## config.mk

```make
export PLATFORM = ihp-sg13g2
export DESIGN_NAME = ssd_bcd_converter
export DESIGN_NICKNAME = d
export VERILOG_FILES = /design/src/rtl/ssd_bcd_converter.sv
export SDC_FILE = /design/constraint.sdc
export NUM_CORES = 1
export LEC_CHECK = 0
export BUFFER_PORTS_ARGS = -buffer_cell sg13g2_buf_2
export CORE_ASPECT_RATIO = 2
export CORE_MARGIN = 20
export CORE_UTILIZATION = 56
export CTS_CLUSTER_DIAMETER = 30
export DETAILED_ROUTE_END_ITERATION = 7
export PLACE_DENSITY = 0.84
export SYNTH_ARGS = -nofsm -noshare
export SYNTH_HDL_FRONTEND = slang
export SYNTH_SLANG_ARGS = --single-unit
```

## constraint.sdc

```tcl
create_clock -name clk -period 1.25 [get_ports clk]
set_clock_uncertainty 0.1 [all_clocks]
set_input_delay 0.25 -clock clk [delete_from_list [all_inputs] [get_ports clk]]
set_output_delay 0.25 -clock clk [all_outputs]
set_load 0.02 [all_outputs]
```

## src/rtl/ssd_bcd_converter.sv

```systemverilog
// Sequential binary-to-BCD converter (shift-and-add-3), one bit per cycle.
// Optional leading-zero blank mask enabled by defining SSD_LEADING_BLANK_EN.
module ssd_bcd_converter #(
    parameter int IN_W   = 13,
    parameter int DIGITS = 4
) (
    input  logic                  clk,
    input  logic                  rst,
    input  logic                  start,
    input  logic [IN_W-1:0]       num,
    output logic                  busy,
    output logic                  done,
    output logic [4*DIGITS-1:0]   bcd,
    output logic [DIGITS-1:0]     blank
);

    localparam int BW = 4 * DIGITS;
    localparam int CW = $clog2(IN_W + 1);

    typedef enum logic [1:0] {
        IDLE,
        SHIFT,
        FINISH
    } state_t;

    state_t          state_q, state_d;
    logic [IN_W-1:0] shift_q, shift_d;
    logic [BW-1:0]   scratch_q, scratch_d;
    logic [CW-1:0]   cnt_q, cnt_d;
    logic [BW-1:0]   bcd_q, bcd_d;
    logic            done_q, done_d;
    logic [BW-1:0]   adj;

    // Add-3 correction on every digit in parallel, ahead of the shift.
    for (genvar gi = 0; gi < DIGITS; gi++) begin : g_adj
        assign adj[4*gi +: 4] = (scratch_q[4*gi +: 4] >= 4'd5) ?
                                (scratch_q[4*gi +: 4] + 4'd3) :
                                scratch_q[4*gi +: 4];
    end

    always_comb begin
        state_d   = state_q;
        shift_d   = shift_q;
        scratch_d = scratch_q;
        cnt_d     = cnt_q;
        bcd_d     = bcd_q;
        done_d    = 1'b0;
        case (state_q)
            IDLE: begin
                if (start) begin
                    shift_d   = num;
                    scratch_d = '0;
                    cnt_d     = CW'(IN_W);
                    state_d   = SHIFT;
                end
            end
            SHIFT: begin
                {scratch_d, shift_d} = {adj, shift_q} << 1;
                cnt_d = cnt_q - 1'b1;
                if (cnt_q == CW'(1)) begin
                    state_d = FINISH;
                end
            end
            FINISH: begin
                bcd_d   = scratch_q;
                done_d  = 1'b1;
                state_d = IDLE;
            end
            default: state_d = IDLE;
        endcase
    end

    always_ff @(posedge clk or negedge rst) begin
        if (!rst) begin
            state_q   <= IDLE;
            shift_q   <= '0;
            scratch_q <= '0;
            cnt_q     <= '0;
            bcd_q     <= '0;
            done_q    <= 1'b0;
        end else begin
            state_q   <= state_d;
            shift_q   <= shift_d;
            scratch_q <= scratch_d;
            cnt_q     <= cnt_d;
            bcd_q     <= bcd_d;
            done_q    <= done_d;
        end
    end

    assign busy = (state_q == SHIFT);
    assign done = done_q;
    assign bcd  = bcd_q;

`ifdef SSD_LEADING_BLANK_EN
    logic [DIGITS-1:0] digit_zero;
    logic [DIGITS-1:0] blank_calc;
    logic [DIGITS-1:0] blank_q, blank_d;

    // Digit 0 is never blanked so a zero value still shows "0".
    for (genvar gi = 0; gi < DIGITS; gi++) begin : g_blank
        assign digit_zero[gi] = (scratch_q[4*gi +: 4] == 4'd0);
        if (gi == 0) begin : g_ones
            assign blank_calc[gi] = 1'b0;
        end else begin : g_upper
            assign blank_calc[gi] = &digit_zero[DIGITS-1:gi];
        end
    end

    always_comb begin
        blank_d = blank_q;
        if (state_q == FINISH) begin
            blank_d = blank_calc;
        end
    end

    always_ff @(posedge clk or negedge rst) begin
        if (!rst) begin
            blank_q <= '0;
        end else begin
            blank_q <= blank_d;
        end
    end

    assign blank = blank_q;
`else
    assign blank = '0;
`endif

endmodule
```

==> results of run 1 <==
-- cell usage after synthesis --
cell and instances:
sg13g2_buf_4 2, sg13g2_buf_2 6, sg13g2_inv_1 15, sg13g2_mux2_1 12, sg13g2_dfrbpq_1 52, sg13g2_or2_1 5
sg13g2_xnor2_1 5, sg13g2_a21o_1 4, sg13g2_nor2b_1 1, sg13g2_nand2_1 28, sg13g2_a21oi_1 21, sg13g2_nand2b_2 1
sg13g2_tielo 1, sg13g2_nand2b_1 9, sg13g2_buf_1 4, sg13g2_nand3_1 4, sg13g2_a22oi_1 5, sg13g2_nor3_1 9
sg13g2_nor4_1 2, sg13g2_and2_1 13, sg13g2_buf_8 4, sg13g2_nor3_2 1, sg13g2_o21ai_1 35, sg13g2_nor2_1 9
-- sequential cells by signal (all words and copies together) (netlist names) --
signal / count
bcd: 16
scratch_q: 16
shift_q: 13
cnt_q: 4
state_q: 2
done: 1
-- layer usage --
layer,wire [um],share of wire (%)
Metal2,4330,61
Metal3,2670,38
Metal4,116,1.6
Metal5,0,0
-- final timing paths --
path / startpoint / to / slack [ns] / cells past startpoint
worst max-delay path: state_q[1] / busy / 0.11 / 3
worst min-delay path: num[0] / shift_q[0] / 0.10 / 3
worst max register to register: state_q[1] / scratch_q[7] / 0.14 / 6
worst min register to register: shift_q[10] / shift_q[10] / 0.19 / 2
max in group asynchronous: rst / scratch_q[4] / 0.55 / 3
min in group asynchronous: rst / shift_q[0] / 0.16 / 1
-- logic make-up after synthesis --
| group | Yosys count |
|---|---|
| other | 1 |
| buffers and inverters | 31 |
| and+or+nand+nor | 82 |
| AOI/OAI and AO/OA | 65 |
| xor gates and xnor gates | 5 |
| DFF | 52 |
| muxes | 12 |
-- worst min-delay path, delay by kind of cell --
family	cells	cell delay [ns]
AOI/OAI and AO/OA	1	0.06
buffers and inverters	2	0.09
-- power groups by stage --
stage	Clock (mW)	Combinational, mW	Sequential, mW
2_1_floorplan	0	1.06	3.51
3_5_place_dp	0	1.49	3.49
5_1_grt	0.689	1.67	3.51
6_report	0.616	1.50	3.45
4_1_cts	0.630	1.51	3.46
3_3_place_gp	0	1.43	3.47
-- stage by stage --
step | hold WS [ns] | util [%] | area (sq um) | worst slack [ns]
after global routing | 0.0881 | 65.6 | 4960 | 0.0330
after CTS | 0.0960 | 65.6 | 4950 | 0.0663
after detailed placement | 0.177 | 63.5 | 4790 | 0.0902
after floorplan | 0.163 | - | 4460 | 0.344
final | 0.105 | 65.6 | 4960 | 0.114
after global placement | 0.171 | 63.5 | 4790 | 0.115
-- cell type report --
type	count	area, sq um	share of cell area (%)
Inverter	15	83.5	1.68
Multi-Input combinational cell	164	1600	32.2
Clock inverter	4	21.8	0.439
Timing Repair Buffer	62	544	11.0
Tie cell	4	29.0	0.586
Sequential cell	52	2550	51.4
Clock buffer	9	131	2.64
-- timing repair --
action	in CTS	in global routing
setup buffers	1	0
setup endpoints to repair	1	1
resized for setup	1	1
pin swaps	0	0
==> qor.log, run 1 <==
INFO  pwr            pwr-share-comb=26.9%
INFO  pwr            power.share.sequential=62.0%
INFO  floorplan      io-pin-count=38
INFO  run            timing.max_cap.violations=0
INFO  timing         timing.fmax=881MHz
INFO  worst_setup_path crit_path_end_kind=primary output
INFO  grt            metal4_usage=0.0559%
INFO  detailed_routing drt_drc_violations_left=0
INFO  placement      numPlacedInstances=296
INFO  floorplan      die-height=166um
INFO  grt            grt-ovfl-total=0
INFO  synthesis      netlist_area=4440squm
INFO  worst_setup_path crit_required=0.90ns
INFO  synthesis      synth_comb_area_leader=simple AND/OR/NAND/NOR gates
INFO  synthesis      syn_avg_cell_area=17.9squm
INFO  pwr            vdd_ir_drop_max=8.85mV
INFO  synthesis      synth.top_cell.area_share=57.4%
INFO  timing         hold_viol_final=0
INFO  clock_network  cts.path.max_buffers=2
INFO  clock_network  ctsHoldBuffers=0
INFO  layout         number_of_filler_cells_placed_in_the_layout=405
INFO  clock_network  cts-buffers-inserted=9
INFO  synthesis      synthesis_stage_register_bit_count=52
INFO  pwr            swShare=26.7%
INFO  pwr            net-switching-power=1.48mW
INFO  grt            first_global_vias=1804
INFO  clock_network  clk_transition_reported_paths=0.05ns
INFO  grt            track_usage=6.13%
INFO  synthesis      netlist-cell-type-count=24
INFO  pwr            static_leak=182nW
INFO  timing         post-route-min-period=1.14ns
INFO  floorplan      placement_rows=32
INFO  placement      gpl.final_weighted_congestion=0.501
INFO  timing         rsz0062_at_grt=no
INFO  clock_network  cts-htree-levels=3
INFO  detailed_routing firstDrtPassIters=5
INFO  clock_network  worst_skew_pair.late_latency=0.23ns
INFO  grt            grt_most_used_layer=Metal2
INFO  grt            largest_net_degree_at_the_start_of_global_routing=9
INFO  timing         max-slew-margin-rel=90.3%
INFO  synthesis      post_synth_mux_area_share=4.90%
INFO  placement      port-buffer-count=33
INFO  layout         drive_gt1_share=18.4%
INFO  synthesis      syn_inst=248
INFO  timing         setup_tns=0ns
INFO  synthesis      synth.area.top_cells=sg13g2_dfrbpq_1 (57%), sg13g2_o21ai_1 (7.2%), sg13g2_mux2_1 (4.9%)
INFO  worst_setup_path cell_type_of_the_slowest_stage_on_the_worst_timing_path=sg13g2_dfrbpq_2
INFO  clock_network  clock-sinks=52
INFO  hold_path      min_path_type=in2reg
INFO  layout         area.growth.synth_to_final=11.6%
INFO  timing         final_max_slew_viol_count=0
INFO  placement      hpwl_detailed=5.59mm
INFO  detailed_routing routed_via_density=6.00
INFO  timing         final.period_utilization=90.8%
INFO  pwr            power_density=1120nW/um^2
INFO  layout         layout.cells.most_common=sg13g2_dfrbpq_1
INFO  detailed_routing drt_wl_total=7.12mm
INFO  floorplan      core_area=7550squm
INFO  worst_setup_path crit_chain=nand2b_2 > inv_2 > buf_2
INFO  clock_network  tritoncts_clock_tree=built
INFO  detailed_routing detailroute.via_count=1861
INFO  layout         final_net_count=324
INFO  grt            grt_pass1_wl=11.6mm
INFO  grt            metal3_usage=7.83%
INFO  synthesis      library_cell_with_the_largest_summed_area_after_synthesis=sg13g2_dfrbpq_1
INFO  detailed_routing drt-wirelength-per-cell=23.0um
INFO  floorplan      die_width=103um
INFO  synthesis      synthSimpleGateAreaFrac=15.6%
INFO  clock_network  cts_root_buffer=sg13g2_buf_4
INFO  timing         drv_fanout=0
INFO  layout         layout_common_cells=sg13g2_dfrbpq_1 (51), sg13g2_buf_2 (43), sg13g2_o21ai_1 (35)
INFO  synthesis      synth_compound_gate_area_share=13.8%
INFO  floorplan      die_area=17100squm
INFO  worst_setup_path critical_path.startpoint_type=register
INFO  timing         max_slew.worst_pin.slew=0.244ns
INFO  worst_setup_path critPathKind=reg2out
INFO  timing         setup_violations=0
INFO  pwr            clock_power_share=11.1%
INFO  synthesis      yosys_warnings=1
INFO  layout         finalNonFillerCells=310
INFO  worst_setup_path cp_num_buf_inv=2
INFO  pwr            total_power=5.57mW
INFO  grt            antenna_found_initial=0
INFO  worst_setup_path worstPathMaxFanout=7
INFO  layout         insertedDiodeCount=0
INFO  synthesis      post_synth_xor_area_fraction=1.63%
INFO  floorplan      start_util=58.8%
INFO  synthesis      synth_seq_area_share=57.4%
INFO  grt            gr-usage-metal2=17.9%
INFO  worst_setup_path crit_family=flip-flops
INFO  floorplan      tapcell.inserted=0
INFO  worst_setup_path critical_path_arrival=0.79ns
INFO  detailed_routing final_antenna_net_count=0
INFO  worst_setup_path max_stage_delay=0.22ns
INFO  run_status     run_status=finished clean
INFO  pwr            p_int=4.08mW
INFO  detailed_routing drt-initial-drc-count=97
(Power assumes the default switching activity.)
==> run 2: changes to the inputs <==
--- a/config.mk
+++ b/config.mk
@@ -7,7 +7,7 @@
 export LEC_CHECK = 0
 export BUFFER_PORTS_ARGS = -buffer_cell sg13g2_buf_2
 export CORE_ASPECT_RATIO = 2
-export CORE_MARGIN = 20
+export CORE_MARGIN = 25
 export CORE_UTILIZATION = 56
 export CTS_CLUSTER_DIAMETER = 30
 export DETAILED_ROUTE_END_ITERATION = 7
==> run 2 against run 1 <==
Fmax decreased by 3.4%. Cell area rose by 1.7%. Via count grew 1.9%. Wire length is 8.0% higher. Worst hold slack lost 0.019 ns. Cell count up 1.9%.
==> qor.log, run 2 (synthesized netlist as in run 1, its figures left out) <==
INFO  placement      hpwl_detailed=6.00mm [+7.4%]
INFO  detailed_routing firstDrtPassIters=4 [-1]
INFO  clock_network  ctsHoldBuffers=0 [unchanged]
INFO  grt            first_global_vias=1894 [+5.0%]
INFO  detailed_routing drt-wirelength-per-cell=24.4um [+6.0%]
INFO  detailed_routing routed_via_density=6.00 [about the same]
INFO  placement      port-buffer-count=33 [unchanged]
INFO  clock_network  cts.path.max_buffers=2 [unchanged]
INFO  timing         post-route-min-period=1.18ns [+0.0396 ns]
INFO  pwr            vdd_ir_drop_max=6.69mV [-24%]
INFO  timing         setup_ws=0.0748ns [-0.0396 ns]
INFO  timing         timing.fmax=851MHz [-3.4%]
INFO  grt            largest_net_degree_at_the_start_of_global_routing=9 [unchanged]
INFO  layout         layout.cell_area.non_filler=5040squm [+1.7%]
INFO  hold_path      worstHoldPathCells=3 [unchanged]
INFO  detailed_routing drt-initial-drc-count=122 [+26%]
INFO  floorplan      core_area=7550squm [unchanged]
INFO  placement      place_area=4870squm [+1.6%]
INFO  pwr            power_density=1120nW/um^2 [-0.54%]
INFO  worst_setup_path r2r_cells=6 [unchanged]
INFO  clock_network  tritoncts_clock_tree=built
INFO  timing         drv_fanout=0 [unchanged]
INFO  floorplan      tapcell.inserted=0 [unchanged]
INFO  worst_setup_path critPathKind=reg2out
INFO  clock_network  clock-sinks=52 [unchanged]
INFO  floorplan      io-pin-count=38 [unchanged]
INFO  run_status     run_status=finished clean
INFO  floorplan      start_util=58.8% [unchanged]
INFO  timing         setup_violations=0 [unchanged]
INFO  worst_setup_path critical_path_arrival=0.83ns [+0.04 ns]
INFO  hold_path      min_path_type=in2reg
INFO  worst_setup_path crit_required=0.90ns [about the same]
INFO  worst_setup_path crit_path_end_kind=primary output
INFO  layout         layout_common_cells=sg13g2_dfrbpq_1 (51), sg13g2_o21ai_1 (35), sg13g2_buf_2 (34)
INFO  clock_network  clk_transition_reported_paths=0.05ns [about the same]
INFO  floorplan      die_area=19900squm [+16%]
INFO  placement      gpl.final_weighted_congestion=0.504 [+0.50%]
INFO  timing         final.period_utilization=94.0% [+3.2 points]
INFO  timing         rsz0062_at_grt=no
INFO  detailed_routing detailroute.via_count=1896 [+1.9%]
INFO  floorplan      die-height=176um [+6.0%]
INFO  timing         hold-worst-slack=0.0861ns [-0.0186 ns]
INFO  detailed_routing final_antenna_net_count=0 [unchanged]
INFO  grt            track_usage=5.79% [-0.34 points]
INFO  timing         hold_viol_final=0 [unchanged]
INFO  worst_setup_path critical_path.startpoint_type=register
INFO  layout         layout.cells.most_common=sg13g2_dfrbpq_1
INFO  timing         final_max_slew_viol_count=0 [unchanged]
INFO  timing         setup_tns=0ns [unchanged]
INFO  grt            grt_pass1_wl=12.4mm [+7.0%]
INFO  placement      dp_worst_setup_slack=0.0766ns [-0.0136 ns]
INFO  clock_network  worst_skew_pair.late_latency=0.24ns [about the same]
INFO  grt            antenna_found_initial=0 [unchanged]
INFO  clock_network  cts-buffers-inserted=9 [unchanged]
INFO  clock_network  cts_root_buffer=sg13g2_buf_4
INFO  layout         area.growth.synth_to_final=13.5%
INFO  clock_network  cts-htree-levels=3 [unchanged]
INFO  worst_setup_path worstPathMaxFanout=8 [+1]
INFO  run            timing.max_cap.violations=0 [unchanged]
INFO  floorplan      placement_rows=32 [unchanged]
INFO  detailed_routing drt_drc_violations_left=0 [unchanged]
INFO  floorplan      die_width=113um [+9.7%]
INFO  layout         insertedDiodeCount=0 [unchanged]
INFO  grt            grt-ovfl-total=0 [unchanged]
INFO  pwr            static_leak=180nW [-0.98%]
INFO  layout         drive_gt1_share=16.5% [-1.9 points]
INFO  layout         final_net_count=330 [+1.9%]
INFO  timing         max_slew.worst_pin.slew=0.283ns [+0.0392 ns]
INFO  detailed_routing drt_wl_total=7.70mm [+8.0%]
INFO  timing         max-slew-margin-rel=88.7% [-1.6 points]
[run 2: worst paths after layout]
kind,startpoint,to,slack [ns]
max,state_q[1],busy,0.07
min,num[0],shift_q[0],0.09
max reg2reg,state_q[1],scratch_q[15],0.12
min reg2reg,bcd[10],bcd[10],0.19
max in group asynchronous,rst,bcd[11],0.58
min in group asynchronous,rst,shift_q[3],0.17
[run 2: power breakdown]
part	switching [mW]	internal [mW]
combinational	0.849	0.694
clock	0.348	0.275
sequential	0.324	3.14
total	1.52	4.11
[run 2: worst max-delay path, stage by stage (launching register included)]
cell and delay, ns:
sg13g2_dfrbpq_2 0.22, sg13g2_nand2b_2 0.14, sg13g2_inv_2 0.09, sg13g2_buf_2 0.13
[run 2: final cells by class]
cell class,instances,area [sq um]
Multi-Input combinational cell,164,1600
Sequential cell,52,2550
Inverter,15,83.5
Timing Repair Buffer,68,628
Fill cell,394,2510
Tie cell,4,29.0
Clock buffer,9,131
Clock inverter,4,21.8
[run 2: what timing repair did]
item / 4_1_cts / 5_1_grt
setup endpoints to repair: 1 / 2
cloned: 0 / 0
setup buffers: 2 / 0
resized for setup: 1 / 1
[run 2: per-layer routing]
layer / vias to the layer above / global-route usage (%) / wire length [um]
Metal1: 1011 / - / -
Metal2: 846 / 16.2 / 4480
Metal3: 39 / 7.75 / 3010
Metal4: 0 / 0.0946 / 202
Metal5: - / 0 / 0
[run 2: metrics by stage]
step	instances	util, %	power [mW]
floorplan	251	-	4.57
global placement	301	64.5	4.94
detailed placement	301	64.5	5.03
CTS	316	66.7	5.66
global route	316	66.8	5.96
finish	316	66.8	5.63
==> run 3: changes to the inputs <==
--- a/config.mk
+++ b/config.mk
@@ -5,13 +5,13 @@
 export SDC_FILE = /design/constraint.sdc
 export NUM_CORES = 1
 export LEC_CHECK = 0
+export ABC_AREA = 1
 export BUFFER_PORTS_ARGS = -buffer_cell sg13g2_buf_2
-export CORE_ASPECT_RATIO = 2
 export CORE_MARGIN = 25
-export CORE_UTILIZATION = 56
+export CORE_UTILIZATION = 60
 export CTS_CLUSTER_DIAMETER = 30
 export DETAILED_ROUTE_END_ITERATION = 7
-export PLACE_DENSITY = 0.84
+export PLACE_DENSITY = 0.88
 export SYNTH_ARGS = -nofsm -noshare
 export SYNTH_HDL_FRONTEND = slang
 export SYNTH_SLANG_ARGS = --single-unit
==> constraint.sdc (replaced) <==
create_clock -name clk -period 1.5 [get_ports clk]
set_clock_uncertainty 0.1 [all_clocks]
set_input_delay 0.15 -clock clk [delete_from_list [all_inputs] [get_ports clk]]
set_output_delay 0.15 -clock clk [all_outputs]
set_load 0.02 [all_outputs]
==> run 3 against run 2 <==
First-iteration DRC count up 14%. Sequential share of layout area up 0.70 points. Global-route usage down 0.47 points. Non-clock buffer count down 8. Worst setup slack better by 0.11 ns. Via count down 2.6%. Count of clock-buffer cells in the layout unchanged. Register-to-register slack better by 0.23 ns. Worst hold slack worse by 0.057 ns. Cell count up 1.6%. Flip-flop and latch count unchanged. Sequential power down 15%. Critical path type unchanged. Critical endpoint unchanged. Largest power group unchanged.
==> qor.log, run 3 <==
INFO  floorplan      die_width=137um [+21%]
INFO  worst_setup_path critPathKind=reg2out
INFO  pwr            total_power=5.01mW [-11%]
INFO  timing         setup_ws=0.185ns [+0.111 ns]
INFO  timing         setup_tns=0ns [unchanged]
INFO  synthesis      synth_compound_gate_area_share=15.1% [+1.3 points]
INFO  clock_network  tritoncts_clock_tree=built
INFO  synthesis      synth_comb_area_leader=compound AO/OA/AOI/OAI gates
INFO  synthesis      syn_avg_cell_area=17.5squm [-2.3%]
INFO  layout         final_net_count=335 [+1.5%]
INFO  synthesis      synthSimpleGateAreaFrac=14.5% [-1.1 points]
INFO  worst_setup_path worstPathMaxFanout=8 [unchanged]
INFO  synthesis      synth_most_common_cell=sg13g2_dfrbpq_1
INFO  timing         drv_fanout=0 [unchanged]
INFO  worst_setup_path reg2reg_to=shift_q[1]
INFO  pwr            net-switching-power=1.46mW [-4.3%]
INFO  grt            track_usage=5.32% [-0.47 points]
INFO  pwr            static_leak=170nW [-5.8%]
INFO  synthesis      netlist-cell-type-count=22 [-8.3%]
INFO  grt            grt-ovfl-total=0 [unchanged]
INFO  timing         timing.fmax=761MHz
INFO  synthesis      synth_seq_area_share=55.8% [-1.6 points]
INFO  detailed_routing drt_wl_total=7.10mm [-7.7%]
INFO  clock_network  clk_transition_reported_paths=0.05ns [about the same]
INFO  timing         rsz0062_at_grt=no
INFO  clock_network  cts.path.max_buffers=2 [unchanged]
INFO  worst_setup_path critical_path.startpoint_type=register
INFO  grt            antenna_found_initial=0 [unchanged]
INFO  placement      port-buffer-count=33 [unchanged]
INFO  hold_path      min_path_type=in2async
INFO  worst_setup_path crit_required=1.25ns [+0.35 ns]
INFO  detailed_routing firstDrtPassIters=4 [unchanged]
INFO  worst_setup_path crit_family=buffers and inverters
INFO  grt            first_global_vias=1957 [+3.3%]
INFO  worst_setup_path max_stage_delay=0.23ns [about the same]
INFO  worst_setup_path most_repeated_library_cell_on_the_critical_path=sg13g2_buf_2
INFO  synthesis      synth.top_cell.area_share=55.8% [-1.6 points]
INFO  synthesis      synthesis_stage_register_bit_count=52 [unchanged]
INFO  run            timing.max_cap.violations=0 [unchanged]
INFO  clock_network  clock-sinks=52 [unchanged]
INFO  detailed_routing final_antenna_net_count=0 [unchanged]
INFO  pwr            power.share.sequential=58.5% [-3.0 points]
INFO  timing         post-route-min-period=1.31ns
INFO  floorplan      tapcell.inserted=0 [unchanged]
INFO  grt            largest_net_degree_at_the_start_of_global_routing=9 [unchanged]
INFO  synthesis      post_synth_xor_area_fraction=1.59% [-0.045 points]
INFO  synthesis      synth-main-ff-cell=sg13g2_dfrbpq_1
INFO  grt            grt_pass1_wl=11.7mm [-5.7%]
INFO  placement      place_area=4800squm [-1.5%]
INFO  worst_setup_path cell_type_of_the_slowest_stage_on_the_worst_timing_path=sg13g2_dfrbpq_1
INFO  run_status     run_status=finished clean
INFO  pwr            clock_power_share=10.1% [-1.0 points]
INFO  pwr            swShare=29.1% [+2.1 points]
INFO  synthesis      yosys_warnings=1 [unchanged]
INFO  worst_setup_path worst_r2r_startpoint=state_q[0]
INFO  floorplan      core_area=7190squm [-4.8%]
INFO  timing         max-slew-margin-rel=89.6% [+0.89 points]
INFO  synthesis      synth_top_cells_by_count=sg13g2_dfrbpq_1 (52), sg13g2_nand2_1 (43), sg13g2_o21ai_1 (41)
INFO  timing         hold_viol_final=0 [unchanged]
INFO  clock_network  cts-htree-levels=3 [unchanged]
INFO  detailed_routing detailroute.via_count=1847 [-2.6%]
INFO  synthesis      netlist_area=4570squm [+2.8%]
INFO  timing         final_max_slew_viol_count=0 [unchanged]
INFO  worst_setup_path cp_num_buf_inv=4 [+2]
INFO  detailed_routing drt-initial-drc-count=139 [+14%]
INFO  layout         drive_gt1_share=22.7% [+6.3 points]
INFO  worst_setup_path crit_cells=5 [+2]
INFO  worst_setup_path critical_path_arrival=1.06ns [+0.23 ns]
INFO  detailed_routing drt-wirelength-per-cell=22.1um [-9.2%]
INFO  pwr            pwr-share-comb=31.4% [+4.0 points]
INFO  clock_network  worst_skew_pair.late_latency=0.23ns [about the same]
INFO  pwr            vdd_ir_drop_max=16.1mV [+140%]
INFO  placement      hpwl_detailed=5.57mm [-7.1%]
INFO  layout         final-seq-area=2550squm [about the same]
INFO  worst_setup_path r2r_slack=0.35ns [+0.23 ns]
INFO  timing         hold-worst-slack=0.0289ns [-0.0572 ns]
INFO  layout         number_of_filler_cells_placed_in_the_layout=333 [-15%]
INFO  timing         final.period_utilization=87.6%
INFO  layout         layout.cells.most_common=sg13g2_dfrbpq_1
INFO  synthesis      syn_inst=261 [+5.2%]
INFO  floorplan      io-pin-count=38 [unchanged]
INFO  floorplan      placement_rows=22 [-31%]
INFO  detailed_routing drt_drc_violations_left=0 [unchanged]
INFO  synthesis      synth.area.top_cells=sg13g2_dfrbpq_1 (56%), sg13g2_o21ai_1 (8.1%), sg13g2_nand2_1 (6.8%)
INFO  worst_setup_path crit_path_end_kind=primary output
INFO  placement      gpl.final_weighted_congestion=0.474 [-6.0%]
INFO  pwr            p_int=3.55mW [-14%]
INFO  pwr            power_density=1010nW/um^2 [-9.8%]
INFO  clock_network  cts_setup_buffers=0 [-2]
INFO  floorplan      die_area=18800squm [-5.2%]
INFO  layout         area.growth.synth_to_final=8.78%
INFO  layout         layout_common_cells=sg13g2_dfrbpq_1 (52), sg13g2_nand2_1 (43), sg13g2_o21ai_1 (41)
INFO  timing         max_slew.worst_pin.slew=0.261ns [-0.0222 ns]
INFO  synthesis      library_cell_with_the_largest_summed_area_after_synthesis=sg13g2_dfrbpq_1
INFO  worst_setup_path crit_chain=inv_2 > nor2_2 > buf_8 > buf_2 > buf_2
INFO  clock_network  cts_root_buffer=sg13g2_buf_4
INFO  worst_setup_path r2r_cells=6 [unchanged]
INFO  timing         setup_violations=0 [unchanged]
INFO  layout         insertedDiodeCount=0 [unchanged]
INFO  detailed_routing routed_via_density=5.75 [-4.1%]
INFO  layout         area_taken_by_multi_input_logic_gates=1500squm [-6.1%]
INFO  floorplan      die-height=137um [-22%]
INFO  clock_network  cts-buffers-inserted=9 [unchanged]
INFO  placement      dp_worst_setup_slack=0.362ns [+0.286 ns]
INFO  synthesis      post_synth_mux_area_share=1.59% [-3.3 points]
INFO  floorplan      start_util=63.5% [+4.7 points]
INFO  layout         layout.cell_area.non_filler=4970squm [-1.4%]
==> run 3: worst max-delay path by stage <==
| stage | startpoint | end | slack, ns |
|---|---|---|---|
| 5_1_grt | state_q[0] | busy | 0.08 |
| 4_1_cts | state_q[0] | busy | 0.17 |
| 6_report | state_q[0] | busy | 0.19 |
| 2_1_floorplan | state_q[0] | scratch_q[11] | 0.64 |
| 3_3_place_gp | start | shift_q[1] | 0.41 |
| 3_5_place_dp | state_q[0] | shift_q[1] | 0.36 |
==> run 3: worst reg2reg max path: cells and delay by family, from the launching register on <==
family          cells  stage delay [ns]
buf+inv             2             0.40
compound gates      4             0.32
flops               1             0.21
==> run 3: layer usage <==
| metal | part of all wire, % | GRT usage, % | vias to the layer above | wire, um |
|---|---|---|---|---|
| Metal1 | - | - | 1002 | - |
| Metal5 | 0 | 0 | - | 0 |
| Metal3 | 46 | 8.92 | 31 | 3270 |
| Metal4 | 1.7 | 0 | 0 | 118 |
| Metal2 | 52 | 12.8 | 814 | 3710 |
==> run 3: final cells by class <==
| class | instances | area share [%] |
|---|---|---|
| Timing Repair Buffer | 60 | 10.7 |
| Clock buffer | 9 | 2.63 |
| Tie cell | 4 | 0.585 |
| Multi-Input combinational cell | 160 | 30.2 |
| Clock inverter | 4 | 0.438 |
| Inverter | 32 | 4.20 |
| Sequential cell | 52 | 51.3 |
==> run 3: repair_timing <==
action	in CTS	in global routing
hold endpoints to repair	1	0
resized for setup	0	0
hold buffers	1	0
==> run 3: logic make-up (layout without fill, tap and decap cells) <==
kind of cell    count (synthesis)  after routing
compound gates                 70             70
flops                          52             52
buf+inv                        48            105
other cells                     1              4
simple gates                   81             81
mux                             4              4
xor+xnor                        5              5
==> run 3: stage by stage <==
stage / std cells / utilization (%)
after floorplan: 264 / -
after global placement: 307 / 66.8
after detailed placement: 307 / 66.8
after CTS: 321 / 69.1
after global routing: 321 / 69.1
final: 321 / 69.1
==> run 3: power groups by stage <==
stage | registers (mW) | logic (mW) | clock network (mW)
after floorplan | 2.99 | 1.20 | 0
after global placement | 2.93 | 1.50 | 0
after detailed placement | 2.96 | 1.57 | 0
after CTS | 2.93 | 1.59 | 0.524
after global routing | 2.98 | 1.78 | 0.575
final | 2.93 | 1.57 | 0.508
